### src/rtl/centroid_finder.sv
// centroid_finder
//   Tracks the camera raster (col/row) from the decoder sync bits, accumulates
//   the column sum, row sum and count of pixels at or above THRESH, and at each
//   field start divides both sums by the count with a serial restoring divider.
//   The resulting centre (cx, cy) is held until the next result.
//
// Ports
//   vclk   : video clock, sole clock
//   reset  : asynchronous active-low reset
//   fvh    : {field, vsync, hsync} from the decoder
//   dv     : pixel data valid
//   pixel  : 8-bit pixel value
//   cx/cy  : centroid column/row, clamped to X_MAX/Y_MAX
//   count  : qualifying pixels in the last completed field
//   found  : last result had count >= MIN_COUNT
//   valid  : one-cycle pulse when cx/cy/count/found update
//   busy   : divider running
module centroid_finder #(
    parameter logic [7:0]  THRESH    = 8'hFF,
    parameter logic [9:0]  COL_START = 10'd0,
    parameter logic [9:0]  ROW_START = 10'd0,
    parameter logic [19:0] MIN_COUNT = 20'd16,
    parameter logic [10:0] X_MAX     = 11'd524,
    parameter logic [9:0]  Y_MAX     = 10'd524
) (
    input  logic        vclk,
    input  logic        reset,
    input  logic [2:0]  fvh,
    input  logic        dv,
    input  logic [7:0]  pixel,
    output logic [10:0] cx,
    output logic [9:0]  cy,
    output logic [19:0] count,
    output logic        found,
    output logic        valid,
    output logic        busy
);

    typedef enum logic [1:0] {
        IDLE = 2'd0,
        DIV  = 2'd1,
        DONE = 2'd2
    } state_t;

    // One restoring-division step: shift the next dividend bit into the
    // remainder, subtract the divisor when it fits. Returns {rem_next, qbit}.
    // The true difference is below the divisor, so a 20-bit subtract is exact.
    function automatic logic [20:0] div_step(input logic [19:0] rem,
                                             input logic        nb,
                                             input logic [19:0] dvs);
        logic [20:0] sh;
        logic [19:0] diff;
        sh   = {rem, nb};
        diff = sh[19:0] - dvs;
        if ((dvs != 20'd0) && (sh >= {1'b0, dvs}))
            return {diff, 1'b1};
        else
            return {sh[19:0], 1'b0};
    endfunction

    // ------------------------------------------------------------------
    // Raster counters, qualification and accumulators
    // ------------------------------------------------------------------
    // col is one bit wider than its start value so it can park at 1024
    // on overlong lines instead of wrapping back into the image.
    logic [10:0] col_q, col_d;
    logic [9:0]  row_q, row_d;
    logic        fvh2_q, fvh2_d;
    logic [29:0] sum_x_q, sum_x_d;
    logic [29:0] sum_y_q, sum_y_d;
    logic [19:0] cnt_q, cnt_d;
    logic        q_pix;
    logic        frame_edge;

    assign frame_edge = fvh[2] & ~fvh2_q;
    // Blanking of any kind excludes the pixel; col/row are the pre-update values.
    assign q_pix = ~fvh[2] & ~fvh[1] & ~fvh[0] & dv & (pixel >= THRESH);

    always_comb begin
        col_d  = col_q;
        row_d  = row_q;
        fvh2_d = fvh[2];
        if (!fvh[2]) begin
            if (fvh[0])
                col_d = {1'b0, COL_START};
            else if (!fvh[1] && dv && (col_q < 11'd1024))
                col_d = col_q + 11'd1;

            if (fvh[1])
                row_d = ROW_START;
            else if (fvh[0] && (row_q < 10'd768))
                row_d = row_q + 10'd2;
        end
    end

    always_comb begin
        sum_x_d = sum_x_q;
        sum_y_d = sum_y_q;
        cnt_d   = cnt_q;
        if (frame_edge) begin
            // Totals move into the divider this cycle; start the new field clean.
            sum_x_d = 30'd0;
            sum_y_d = 30'd0;
            cnt_d   = 20'd0;
        end else if (q_pix && (cnt_q != 20'hFFFFF)) begin
            // Sums freeze together with a saturated count so the ratio stays sane.
            sum_x_d = sum_x_q + {19'd0, col_q};
            sum_y_d = sum_y_q + {20'd0, row_q};
            cnt_d   = cnt_q + 20'd1;
        end
    end

    always_ff @(posedge vclk or negedge reset) begin
        if (!reset) begin
            col_q   <= {1'b0, COL_START};
            row_q   <= ROW_START;
            fvh2_q  <= 1'b0;
            sum_x_q <= 30'd0;
            sum_y_q <= 30'd0;
            cnt_q   <= 20'd0;
        end else begin
            col_q   <= col_d;
            row_q   <= row_d;
            fvh2_q  <= fvh2_d;
            sum_x_q <= sum_x_d;
            sum_y_q <= sum_y_d;
            cnt_q   <= cnt_d;
        end
    end

    // ------------------------------------------------------------------
    // Serial divider datapath (both quotients share the divisor)
    // ------------------------------------------------------------------
    state_t      state_q;
    logic [4:0]  bit_idx_q;
    logic [29:0] dvd_x_q, dvd_y_q;   // dividends, consumed MSB first
    logic [19:0] rem_x_q, rem_y_q;
    logic [28:0] quo_x_q, quo_y_q;   // quotient bits so far; last bit comes from step
    logic [19:0] dvs_q;              // latched count, also the reported count
    logic [20:0] step_x, step_y;
    logic [29:0] quo_x_nx, quo_y_nx;
    logic [10:0] cx_nx;
    logic [9:0]  cy_nx;
    logic [10:0] cx_q;
    logic [9:0]  cy_q;
    logic [19:0] count_q;
    logic        found_q, valid_q, busy_q;

    always_comb begin
        step_x   = div_step(rem_x_q, dvd_x_q[29], dvs_q);
        step_y   = div_step(rem_y_q, dvd_y_q[29], dvs_q);
        quo_x_nx = {quo_x_q, step_x[0]};
        quo_y_nx = {quo_y_q, step_y[0]};
        // Clamp on the full-width quotient before narrowing.
        cx_nx    = (quo_x_nx > {19'd0, X_MAX}) ? X_MAX : quo_x_nx[10:0];
        cy_nx    = (quo_y_nx > {20'd0, Y_MAX}) ? Y_MAX : quo_y_nx[9:0];
    end

    // Results are registered on the edge leaving the last DIV cycle, so
    // valid is high during DONE: 31 cycles after the frame_edge cycle.
    always_ff @(posedge vclk or negedge reset) begin
        if (!reset) begin
            state_q   <= IDLE;
            bit_idx_q <= 5'd0;
            dvd_x_q   <= 30'd0;
            dvd_y_q   <= 30'd0;
            rem_x_q   <= 20'd0;
            rem_y_q   <= 20'd0;
            quo_x_q   <= 29'd0;
            quo_y_q   <= 29'd0;
            dvs_q     <= 20'd0;
            cx_q      <= 11'd0;
            cy_q      <= 10'd0;
            count_q   <= 20'd0;
            found_q   <= 1'b0;
            valid_q   <= 1'b0;
            busy_q    <= 1'b0;
        end else begin
            valid_q <= 1'b0;
            if (frame_edge) begin
                // Any state: latch new operands and (re)start. A division in
                // flight is dropped; a DONE cycle has already published.
                state_q   <= DIV;
                bit_idx_q <= 5'd29;
                dvd_x_q   <= sum_x_q;
                dvd_y_q   <= sum_y_q;
                dvs_q     <= cnt_q;
                rem_x_q   <= 20'd0;
                rem_y_q   <= 20'd0;
                quo_x_q   <= 29'd0;
                quo_y_q   <= 29'd0;
                busy_q    <= 1'b1;
            end else begin
                case (state_q)
                    DIV: begin
                        rem_x_q <= step_x[20:1];
                        rem_y_q <= step_y[20:1];
                        quo_x_q <= quo_x_nx[28:0];
                        quo_y_q <= quo_y_nx[28:0];
                        dvd_x_q <= {dvd_x_q[28:0], 1'b0};
                        dvd_y_q <= {dvd_y_q[28:0], 1'b0};
                        if (bit_idx_q == 5'd0) begin
                            state_q <= DONE;
                            busy_q  <= 1'b0;
                            valid_q <= 1'b1;
                            count_q <= dvs_q;
                            found_q <= (dvs_q >= MIN_COUNT);
                            if (dvs_q >= MIN_COUNT) begin
                                cx_q <= cx_nx;
                                cy_q <= cy_nx;
                            end
                        end else begin
                            bit_idx_q <= bit_idx_q - 5'd1;
                        end
                    end
                    DONE:    state_q <= IDLE;
                    default: state_q <= IDLE;
                endcase
            end
        end
    end

    assign cx    = cx_q;
    assign cy    = cy_q;
    assign count = count_q;
    assign found = found_q;
    assign valid = valid_q;
    assign busy  = busy_q;

endmodule

### config.mk
export PLATFORM = ihp-sg13g2
export DESIGN_NAME = centroid_finder
export DESIGN_NICKNAME = d
export VERILOG_FILES = /design/src/rtl/centroid_finder.sv
export SDC_FILE = /design/constraint.sdc
export NUM_CORES = 1
export LEC_CHECK = 0
export BUFFER_PORTS_ARGS = -buffer_cell sg13g2_buf_2
export CAP_MARGIN = 20
export CORE_MARGIN = 20
export CORE_UTILIZATION = 55
export DETAILED_ROUTE_END_ITERATION = 16
export PLACE_DENSITY = 0.74
export SYNTH_ARGS = -nofsm -noshare
export SYNTH_HDL_FRONTEND = slang
export SYNTH_SLANG_ARGS = --single-unit
### constraint.sdc
create_clock -name vclk -period 2.2 [get_ports vclk]
set_input_delay 0.44 -clock vclk [delete_from_list [all_inputs] [get_ports vclk]]
set_output_delay 0.44 -clock vclk [all_outputs]
set_load 0.02 [all_outputs]
# Word-level counts from Yosys, hierarchy flattened
# Cells that the tools add are included.
# W data, S select, Z words.
[totals]
reg_bits = 331
rom_bits = 0
memories = 0
in_bits = 14
latch_bits = 0
wordCells = 109
ram_bits = 0
out_inout_bits = 44
[classes]
n_eq_ne = 4
mul = 0
n_addsub = 8
div_mod_pow = 0
n_bitwise = 10
reduce_logical = 20
magnitude_cmp = 8
shifts = 0
n_mux = 38
[ops]
columns = ["op", "count"]
rows = [
  ["$mux W30", 8],
  ["$mux W20", 6],
  ["$mux W29", 4],
  ["$gt A30 B10 Y1 const B", 2],
  ["$ge A21 B20 Y1", 2],
  ["$mux W21", 2],
  ["$sub A20 B20 Y20", 2],
  ["$mux W11", 3],
  ["$add A30 B10 Y30", 1],
  ["$add A30 B11 Y30", 1],
  ["$mux W10", 3],
  ["$add A20 B1 Y20 const B", 1],
  ["$ge A20 B5 Y1 const B", 1],
  ["$ne A20 B20 Y1 const B", 1],
  ["$reduce_bool A20 Y1", 1],
  ["$mux W5", 3],
  ["$add A11 B1 Y11 const B", 1],
  ["$lt A11 B11 Y1 const B", 1],
  ["$add A10 B2 Y10 const B", 1],
  ["$lt A10 B10 Y1 const B", 1],
  ["$reduce_bool A2 Y1", 5],
  ["$ge A8 B8 Y1 const B", 1],
  ["$reduce_and A2 Y1", 4],
  ["$logic_and A1 B1 Y1", 6],
  ["other kinds (12)", 27],
]

# Logic depth before layout (Yosys ltp)
# Gate-level depths: netlist of the first run.
[logic_depth]
word_depth = 8
mapped_depth = 18

# Worst setup path before layout of the first run
# Ideal clock, no wire load.
[synth_timing]
path_type = "reg-to-reg"
start = "reg dvs_q[0]"
end = "reg rem_x_q[7]"
t_arrival_ps = 1803
setup_ps = 120
slack_ps = 277
path_stages_with_launch = 19
n_path_buf = 7
period_less_slack_ps = 1923
required_time_ps = 2080
path_cell_list = "dfrbpq_1 -> buf_8 -> nor2b_2 -> a21oi_2 -> a221oi_1 -> buf_4 -> o21ai_1 -> buf_2 -> a221oi_1 -> buf_2 -> o21ai_1 -> and3_2 -> a21oi_2 -> buf_8 -> nor2_2 -> buf_8 -> buf_8 -> nand4_1 -> and4_1"
[synth_via]
elab_chain_cells = 5
word_cells_on_any_way = 7
cone_classes = "add/sub (1); order compare (1); mux (3); reduce/logical (2)"
[synth_lines]
columns = ["element", "line_no", "rtl"]
rows = [
  ["start, declared", "139", "logic [19:0] dvs_q;"],
  ["start signal, assigned", "187", "dvs_q <= cnt_q;"],
  ["$ge A21 B20 Y1 or $reduce_bool A20 Y1 (tied branches)", "55", "if ((dvs != 20'd0) && (sh >= {1'b0, dvs}))"],
  ["$logic_and A1 B1 Y1", "55", ""],
  ["$mux W21 *", "55", ""],
  ["$mux W20 *", "194", "case (state_q)"],
  ["$mux W20 *", "180", "if (frame_edge) begin"],
  ["end signal, assigned", "196", "rem_x_q <= step_x[20:1];"],
  ["end, declared", "137", "logic [19:0] rem_x_q, rem_y_q;"],
]
# Mark *: on every way between the ends. The rest lies on a longest branch, timed or not. The select of a mux whose other input is x is not followed.
# A chain may end at the register's enable or synchronous reset.

# Final worst setup path of the first run
[layout_timing]
start = "reg rem_y_q[6]"
end = "reg rem_y_q[18]"
[layout_via]
elab_chain_cells = 5
word_cells_on_any_way = 6
cone_classes = "add/sub (1); order compare (1); mux (3); reduce/logical (1)"
[layout_lines]
columns = ["element", "line_no", "rtl"]
rows = [
  ["start, declared", "137", ""],
  ["start signal, assigned", "197", "rem_y_q <= step_y[20:1];"],
  ["$ge A21 B20 Y1", "55", ""],
  ["$logic_and A1 B1 Y1", "55", ""],
  ["$mux W21 *", "55", ""],
  ["$mux W20 *", "194", ""],
  ["$mux W20 *", "180", ""],
]
# Marks and branches as above.

==> impl_metrics.env, run 1 <==
export IMPL_design_area_mm2=0.0360
export IMPL_drv_slew=0
export IMPL_cts_hold_fix_buffers=0
export IMPL_antennaDiodeCount=0
export IMPL_avgSynthCellArea_um2=15.4
export IMPL_clock_skew_ns=0.0176
export IMPL_place_hpwl_mm=43.2
export IMPL_drv_fanout=0
export IMPL_start_kind="register"
export IMPL_path_cells="nand2b_1 -> and4_1 -> a221oi_1 -> a21o_1 -> o21ai_1 -> a221oi_1 -> buf_2 -> o21ai_1 -> nand3_1 -> xor2_1 -> mux2_1 -> nand2_1"
export IMPL_syn_inst=2156
export IMPL_num_io_pins=58
export IMPL_first_global_vias=14414
export IMPL_pwr_share_seq_pct=56.9
export IMPL_p_clk_share_pct=35.6
export IMPL_place_area_mm2=0.0335
export IMPL_ant_nets=0
export IMPL_tightest_slew_ns=0.454
export IMPL_drive_gt1_share_pct=6.79
export IMPL_cts_root_buf="buf_8"
export IMPL_max_cap_violations=0
export IMPL_critPathLaunch="rem_y_q[6]"
export IMPL_ys_flop_type="dfrbpq_1"
export IMPL_comb_power_share_pct=7.5
export IMPL_routedLengthmetal2_mm=30.4
export IMPL_wl_metal3_mm=24.6
export IMPL_vias=14545
export IMPL_rsz0062_at_grt="true"
export IMPL_crit_end="rem_y_q[18]"
export IMPL_ys_types=38
export IMPL_port_buffers=56
export IMPL_power_density_mw_per_mm2=414
export IMPL_slowest_stage="a221oi_1"
export IMPL_drc=0
export IMPL_worst_path_stages=12
export IMPL_grt_pass1_wl_mm=92.2
export IMPL_cp_end_kind="register"
export IMPL_rr_startpoint="rem_y_q[6]"
export IMPL_hold_violations=0
export IMPL_grt_max_degree=9
export IMPL_fin_crit_ns=2.07
export IMPL_fin_nets=2275
export IMPL_dr_wl_metal4_mm=2.02
export IMPL_core_mm2=0.0595
export IMPL_synth_area_mm2=0.0333
export IMPL_period_share_pct=93.9
export IMPL_p_leak_nw=1690
export IMPL_finalSetupViolations=0
export IMPL_cts_sinks=329
export IMPL_synth_seq_cells=329
export IMPL_grt_antenna_before_repair=0
export IMPL_path_class="reg -> reg"
export IMPL_chipHeight_um=286
export IMPL_slew_headroom_pct=81.9
export IMPL_status="completed"
export IMPL_syn2layout_area_growth_pct=8.02
export IMPL_clock_path_buffers=3
export IMPL_rrSetupSlack_ns=0.13
export IMPL_gp_congestion=0.487
export IMPL_critPathBufInv=1
export IMPL_clk_pin_slew_ns=0.03
export IMPL_clock_latency_ns=0.33
export IMPL_grt_total_usage_pct=9.06
export IMPL_wl_per_cell_um=25.1
export IMPL_tapCellCount=0
export IMPL_path_max_fanout=7
export IMPL_grt_overflow=0
export IMPL_power_total_w=0.0149
export IMPL_place_inst=2206
export IMPL_p_int_w=0.0123
export IMPL_die_width_um=286
export IMPL_start_util_pct=56.0
export IMPL_ys_seq_area_share_pct=48.4
export IMPL_max_stage_delay_ns=0.25
export IMPL_r2r_end="rem_y_q[18]"
export IMPL_ys_warn_count=1
export IMPL_critPathTopFamily="compound AO/OA/AOI/OAI gates"
export IMPL_viasPerCell=6.42
export IMPL_cts_tree="done"
export IMPL_worstHoldPathType="in -> reg"
export IMPL_synth_nets=2170
export IMPL_reg2reg_depth=12
export IMPL_p_sw_share_pct=17.4
export IMPL_switchingPower_w=0.00259
export IMPL_firstDrtPassIters=4
export IMPL_htree_levels=3
export IMPL_fmax_ghz=0.484
export IMPL_die_area_mm2=0.0818
export IMPL_cts_made_buffers=51
export IMPL_critPathRequiredTime_ns=2.41
export IMPL_final_cells=2267
export IMPL_wl_mm=57.0
export IMPL_drtIter0Drc=689
export IMPL_ir_worst_vdd_mv=5.42
export IMPL_rows=64
export IMPL_cp_arrival_ns=2.27
what timing repair did:
action / 4_1_cts / 5_1_grt
setup buffers: 0 / 2
gates resized for setup: 0 / 4
endpoints found under the setup margin: 0 / 16
logic make-up (layout without fill, tap and decap cells):
group,count (synthesis),in the layout,synth area share [%]
mux,55,55,3.00
other cells,1,1,0.0218
compound gates,445,445,12.8
simple gates,853,853,21.8
flops,329,329,48.4
buf+inv,331,442,7.83
xor+xnor,142,142,6.19
stage by stage:
stage                     hold WS, ns  worst slack (ns)  utilization [%]   TNS, ns
after floorplan                 0.256             0.277                -         0
after global placement          0.265            0.0514             56.3         0
after detailed placement        0.270          -0.00286             56.3  -0.00286
after CTS                       0.206             0.107             60.4         0
after global routing            0.200           -0.0252             60.5   -0.0252
final                           0.240             0.135             60.5         0
flip-flops by register name, indices dropped and copies added (netlist names):
name       flops
dvd_x_q       30
dvd_y_q       30
sum_x_q       30
sum_y_q       30
quo_x_q       29
quo_y_q       29
cnt_q         20
count         20
dvs_q         20
rem_x_q       20
rem_y_q       20
col_q         11
cx            10
cy            10
row_q          9
bit_idx_q      5
state_q        2
busy           1
found          1
fvh2_q         1
valid          1
layout make-up:
type                       instances  area, um2
fill                            2994      23500
sequential                       329      16100
multi-input combinational       1495      14600
clock buffer                      58       2430
timing repair buffer             305       2400
inverter                          78        430
tie                                1       7.26
clock inverter                     1       5.44
synthesized netlist by cell type (37+ instances only):
| cell | instances | area share, % |
|---|---|---|
| mux2_1 | 55 | 3.0 |
| nand2b_1 | 48 | 1.3 |
| a21oi_1 | 183 | 5.0 |
| buf_1 | 199 | 4.3 |
| nand3_1 | 41 | 1.1 |
| nor3_1 | 49 | 1.3 |
| xor2_1 | 53 | 2.3 |
| o21ai_1 | 198 | 5.4 |
| xnor2_1 | 89 | 3.9 |
| inv_1 | 77 | 1.3 |
| nor2b_1 | 37 | 1.0 |
| dfrbpq_1 | 329 | 48 |
| and2_1 | 73 | 2.0 |
| nor2_1 | 178 | 3.9 |
| nand2_1 | 298 | 6.5 |
power by group through the flow:
stage / Combinational, W / Sequential (W) / Clock [W]
floorplan: 0.000937 / 0.00844 / 0
global placement: 0.00106 / 0.00853 / 0
detailed placement: 0.00109 / 0.00854 / 0
CTS: 0.00110 / 0.00847 / 0.00533
global route: 0.00123 / 0.00849 / 0.00553
finish: 0.00111 / 0.00847 / 0.00530
worst min-delay path by stage:
stage	from	to	slack (ns)	cells past startpoint
2_1_floorplan	sum_y_q[0]	sum_y_q[0]	0.26	1
3_3_place_gp	sum_y_q[0]	sum_y_q[0]	0.26	1
3_5_place_dp	sum_y_q[0]	sum_y_q[0]	0.27	1
4_1_cts	fvh[2]	fvh2_q	0.21	1
5_1_grt	fvh[2]	fvh2_q	0.20	1
6_report	fvh[2]	fvh2_q	0.24	1
layout by cell type (no fill, tap or decap), types with 29 or more instances in the layout:
cell type,count
xor2_1,53
nor3_1,49
xnor2_1,89
nor4_1,33
inv_1,78
and2_1,73
buf_16,49
o21ai_1,198
nand3_1,41
nor2_1,178
a21oi_1,182
buf_2,73
nand2b_1,48
buf_1,227
nand4_1,29
mux2_1,55
nand2_1,298
nor2b_1,37
dfrbpq_1,329
metal layers:
metal,GRT usage (%),up-vias,share of wire [%]
Metal5,0,-,0
Metal1,-,7611,-
Metal4,0.196,0,3.5
Metal3,14.1,335,43
Metal2,22.9,6599,53
No activity file was read; power rests on OpenSTA's default activity.
==> run 2, diff against run 1 <==
- CORE_UTILIZATION: 55 -> 45
- PLACE_DENSITY: 0.74 -> 0.63
==> run 2 against run 1 <==
Sequential power about the same. Via count shrank 1.3%. Design area grew 0.33%. Non-clock buffer count up 4. Hold slack got worse by 0.0057 ns. Clock power is essentially flat. Fmax up 0.66%. Power grew 0.24%. First-iteration DRC count decreased by 20%. Clock-buffer cell count unchanged. Die area increased by 19%. Cell count up 0.18%. Largest power group unchanged.
==> impl_metrics.env, run 2 (synthesis results as in run 1) <==
export IMPL_p_sw_share_pct=17.5
export IMPL_fin_crit_ns=2.05
export IMPL_worstHoldPathType="in -> reg"
export IMPL_path_max_fanout=8
export IMPL_grt_antenna_before_repair=0
export IMPL_cts_root_buf="buf_8"
export IMPL_drtIter0Drc=554
export IMPL_hold_violations=0
export IMPL_clk_pin_slew_ns=0.03
export IMPL_finalSetupViolations=0
export IMPL_cts_made_buffers=51
export IMPL_grt_pass1_wl_mm=92.1
export IMPL_tns_ns=0
export IMPL_start_kind="register"
export IMPL_p_leak_nw=2500
export IMPL_chipHeight_um=312
export IMPL_num_io_pins=58
export IMPL_viasPerCell=6.32
export IMPL_place_hpwl_mm=43.4
export IMPL_drc=0
export IMPL_switchingPower_w=0.00262
export IMPL_drive_gt1_share_pct=7.44
export IMPL_p_int_w=0.0123
export IMPL_cts_hold_fix_buffers=0
export IMPL_comb_power_share_pct=7.5
export IMPL_hold_depth=1
export IMPL_critPathLaunch="dvs_q[3]"
export IMPL_port_buffers=56
export IMPL_rows=71
export IMPL_htree_levels=3
export IMPL_power_density_mw_per_mm2=414
export IMPL_ant_nets=0
export IMPL_syn2layout_area_growth_pct=8.37
export IMPL_ir_worst_vdd_mv=10.6
export IMPL_final_cell_mix="329 x dfrbpq_1, 298 x nand2_1, 219 x buf_1"
export IMPL_r2r_end="rem_x_q[2]"
export IMPL_design_area_mm2=0.0361
export IMPL_gp_congestion=0.494
export IMPL_wl_per_cell_um=25.2
export IMPL_die_area_mm2=0.0974
export IMPL_cp_end_kind="register"
export IMPL_drv_slew=0
export IMPL_firstDrtPassIters=4
export IMPL_fin_hold_ws_ns=0.234
export IMPL_status="completed"
export IMPL_first_global_vias=14417
export IMPL_fin_nets=2279
export IMPL_vias=14357
export IMPL_antennaDiodeCount=0
export IMPL_rsz0062_at_grt="false"
export IMPL_path_class="reg -> reg"
export IMPL_fmax_ghz=0.487
export IMPL_grt_total_usage_pct=7.59
export IMPL_cp_arrival_ns=2.27
export IMPL_pwr_share_seq_pct=56.8
export IMPL_reg2reg_depth=12
export IMPL_period_share_pct=93.3
export IMPL_setup_slack_ns=0.148
export IMPL_max_cap_violations=0
export IMPL_wl_mm=57.3
export IMPL_clock_path_buffers=3
export IMPL_drv_fanout=0
export IMPL_p_clk_share_pct=35.7
export IMPL_clock_latency_ns=0.34
export IMPL_critPathRequiredTime_ns=2.41
export IMPL_cts_tree="done"
export IMPL_crit_end="rem_x_q[2]"
export IMPL_die_width_um=312
export IMPL_slew_headroom_pct=81.1
export IMPL_tightest_slew_ns=0.474
export IMPL_core_mm2=0.0729
export IMPL_final_util_pct=49.5
export IMPL_rr_startpoint="dvs_q[3]"
export IMPL_start_util_pct=45.7
export IMPL_grt_overflow=0
export IMPL_cts_sinks=329
export IMPL_rrSetupSlack_ns=0.15
export IMPL_final_common_cell="dfrbpq_1"
export IMPL_clock_skew_ns=0.0156
export IMPL_post_place_ws_ns=0.0322
export IMPL_tapCellCount=0
export IMPL_grt_max_degree=9
export IMPL_place_area_mm2=0.0335
[run 2: cell types whose count changed in the layout (fill, tap and decap cells not counted), moves of 2 or more]
cell | before | now
buf_1 | 227 | 219
buf_2 | 73 | 83
buf_4 | 3 | 1
buf_8 | 11 | 15
[run 2: layout make-up]
cell class | count | area, um2
clock buffers | 58 | 2430
clock inverters | 1 | 5.44
fillers | 4190 | 36800
inverters | 78 | 430
multi-input cells | 1495 | 14600
flip-flops and latches | 329 | 16100
tie cells | 1 | 7.26
repair buffers | 309 | 2500
[run 2: power groups by stage]
stage	clock network, W	registers, W	logic, W
2_1_floorplan	0	0.00844	0.000937
3_3_place_gp	0	0.00854	0.00107
3_5_place_dp	0	0.00855	0.00109
4_1_cts	0.00538	0.00848	0.00110
5_1_grt	0.00559	0.00850	0.00124
6_report	0.00532	0.00848	0.00112
[run 2: critical path, cell delays in order (launching register included)]
cell	delay [ns]
dfrbpq_1	0.24
inv_4	0.06
nor2_1	0.08
or4_1	0.23
o21ai_1	0.23
a221oi_1	0.19
o21ai_1	0.15
and3_2	0.18
a21oi_2	0.04
nor2_2	0.13
buf_4	0.16
a21o_1	0.11
and4_1	0.14
[run 2: metrics by stage]
| step | instances | power [W] |
|---|---|---|
| after global placement | 2197 | 0.00961 |
| final | 2271 | 0.0149 |
| after detailed placement | 2197 | 0.00964 |
| after global routing | 2271 | 0.0153 |
| after CTS | 2256 | 0.0150 |
| after floorplan | 2156 | 0.00938 |
[run 2: metal layers]
metal | part of all wire [%] | GRT usage [%] | wire [um] | up-vias
Metal5 | 0 | 0 | 0 | -
Metal3 | 44 | 12.3 | 25400 | 205
Metal2 | 54 | 18.6 | 30700 | 6539
Metal4 | 2.0 | 0.00436 | 1160 | 0
Metal1 | - | - | - | 7613
[run 2: worst min path at each step]
| stage | start | endpoint | slack, ns |
|---|---|---|---|
| global route | fvh[2] | fvh2_q | 0.18 |
| finish | fvh[2] | fvh2_q | 0.23 |
| global placement | sum_y_q[0] | sum_y_q[0] | 0.27 |
| floorplan | sum_y_q[0] | sum_y_q[0] | 0.26 |
| CTS | fvh[2] | fvh2_q | 0.20 |
| detailed placement | sum_y_q[0] | sum_y_q[0] | 0.28 |
[run 2: what timing repair did]
action                                  4_1_cts  5_1_grt
resized for setup                             0        8
endpoints found under the setup margin        0       73
setup buffers                                 0       15
hold endpoints to repair                      0        0
==> run 3, diff against run 2 <==
- CORE_MARGIN: 20 -> 24
- CORE_UTILIZATION: 45 -> 60
- PLACE_DENSITY: 0.63 -> 0.8
- SLEW_MARGIN: not set -> 20
==> run 3 against run 2 <==
Die area decreased by 17%. Core utilization increased by 17 points. Combinational power barely moved. Cell count grew 0.26%. Sequential power about the same. Wire length up 0.44%. Flip-flop and latch count unchanged. Worst setup slack got worse by 0.043 ns. Via count is 4.0% higher. Clock power fell by 1%. Design area up 0.12%. Critical path depth decreased by 1. Highest routed layer unchanged.
==> impl_metrics.env, run 3 (synthesis results as in run 1) <==
export IMPL_wl_mm=57.6
export IMPL_power_density_mw_per_mm2=411
export IMPL_htree_levels=3
export IMPL_clk_pin_slew_ns=0.02
export IMPL_start_kind="register"
export IMPL_p_leak_nw=1380
export IMPL_place_hpwl_mm=43.2
export IMPL_path_class="reg -> reg"
export IMPL_cts_root_buf="buf_8"
export IMPL_fmax_ghz=0.477
export IMPL_grt_total_usage_pct=9.16
export IMPL_finalSetupViolations=0
export IMPL_core_mm2=0.0542
export IMPL_final_common_cell="dfrbpq_1"
export IMPL_cts_made_buffers=51
export IMPL_cts_sinks=329
export IMPL_ant_nets=0
export IMPL_clock_latency_ns=0.32
export IMPL_path_max_fanout=8
export IMPL_tightest_slew_ns=0.420
export IMPL_grt_overflow=0
export IMPL_fill_cells=2472
export IMPL_hp_start="fvh[2]"
export IMPL_firstDrtPassIters=5
export IMPL_hold_violations=0
export IMPL_max_cap_violations=0
export IMPL_cp_end_kind="register"
export IMPL_status="completed"
export IMPL_wl_per_cell_um=25.3
export IMPL_cts_tree="done"
export IMPL_post_place_ws_ns=-0.00826
export IMPL_clock_path_buffers=3
export IMPL_antennaDiodeCount=0
export IMPL_num_io_pins=58
export IMPL_design_area_mm2=0.0361
export IMPL_first_global_vias=14582
export IMPL_place_inst=2207
export IMPL_setup_slack_ns=0.106
export IMPL_die_width_um=284
export IMPL_fin_nets=2285
export IMPL_gp_congestion=0.516
export IMPL_vias=14930
export IMPL_drv_slew=0
export IMPL_critPathLaunch="row_q[2]"
export IMPL_place_area_mm2=0.0335
export IMPL_drive_gt1_share_pct=7.38
export IMPL_cp_arrival_ns=2.29
export IMPL_fin_hold_ws_ns=0.243
export IMPL_viasPerCell=6.56
export IMPL_grt_antenna_before_repair=0
export IMPL_port_buffers=56
export IMPL_ir_worst_vdd_mv=8.25
export IMPL_chipHeight_um=284
export IMPL_rows=61
export IMPL_slew_headroom_pct=83.3
export IMPL_fin_crit_ns=2.09
export IMPL_grt_max_degree=9
export IMPL_final_cell_mix="326 x dfrbpq_1, 297 x nand2_1, 231 x buf_1"
export IMPL_start_util_pct=61.4
export IMPL_rr_startpoint="row_q[2]"
export IMPL_tapCellCount=0
export IMPL_period_share_pct=95.2
export IMPL_critPathRequiredTime_ns=2.39
export IMPL_syn2layout_area_growth_pct=8.50
export IMPL_clock_skew_ns=0.0108
export IMPL_drtIter0Drc=883
export IMPL_grt_pass1_wl_mm=92.5
export IMPL_die_area_mm2=0.0804
export IMPL_drc=0
export IMPL_worstHoldPathType="in -> reg"
export IMPL_final_cells=2277
export IMPL_drv_fanout=0
export IMPL_power_total_w=0.0149
export IMPL_rrSetupSlack_ns=0.11
## run 3: cell count changes in the layout (fill, tap and decap cells not counted), sizes merged
cell,previous run,this run
buf,367,373
## run 3: final cells by class
type | instances | area (um2) | share of cell area (%)
multi-input combinational | 1495 | 14600 | 40.4
sequential | 329 | 16100 | 44.6
tie | 1 | 7.26 | 0.0201
clock buffer | 58 | 2430 | 6.74
clock inverter | 1 | 5.44 | 0.0151
inverter | 78 | 430 | 1.19
timing repair buffer | 315 | 2520 | 6.99
## run 3: path summary, 6_finish.rpt
kind	cells after the start	end
max reg2reg	11	sum_y_q[23]
min reg2reg	1	sum_y_q[0]
max	11	sum_y_q[23]
max in group asynchronous	4	count[18]
min	1	fvh2_q
min in group asynchronous	1	sum_x_q[18]
## run 3: what timing repair did
item	CTS	global route
hold buffers	0	0
pin swaps	1	11
setup buffers	3	8
gates resized for setup	0	16
cloned	0	0
endpoints found under the setup margin	8	46
## run 3: layer usage
| metal | wire length (um) | global-route usage (%) | vias up |
|---|---|---|---|
| Metal1 | - | - | 7617 |
| Metal2 | 30900 | 24.0 | 6829 |
| Metal3 | 23900 | 13.6 | 484 |
| Metal4 | 2760 | 0.154 | 0 |
| Metal5 | 0 | 0 | - |
## run 3: worst max-delay path, cell delays in order, from the launching register on
cell      delay (ns)
dfrbpq_1        0.24
a21o_1          0.15
a221oi_1        0.25
o21ai_1         0.15
a21oi_2         0.11
a22oi_1         0.15
o21ai_1         0.17
a21oi_1         0.13
o21ai_1         0.30
nor4_1          0.12
xnor2_1         0.13
nor2_1          0.07
## run 3: per-stage QoR
stage / TNS (ns) / util (%)
after global placement: 0 / 61.8
after detailed placement: -0.0224 / 61.8
after floorplan: 0 / -
after global routing: -0.108 / 66.6
after CTS: 0 / 66.4
final: 0 / 66.6
## run 3: power by group
group          internal (W)  switching [W]
Combinational      0.000448       0.000672
Clock               0.00352        0.00174
Sequential          0.00833       0.000146
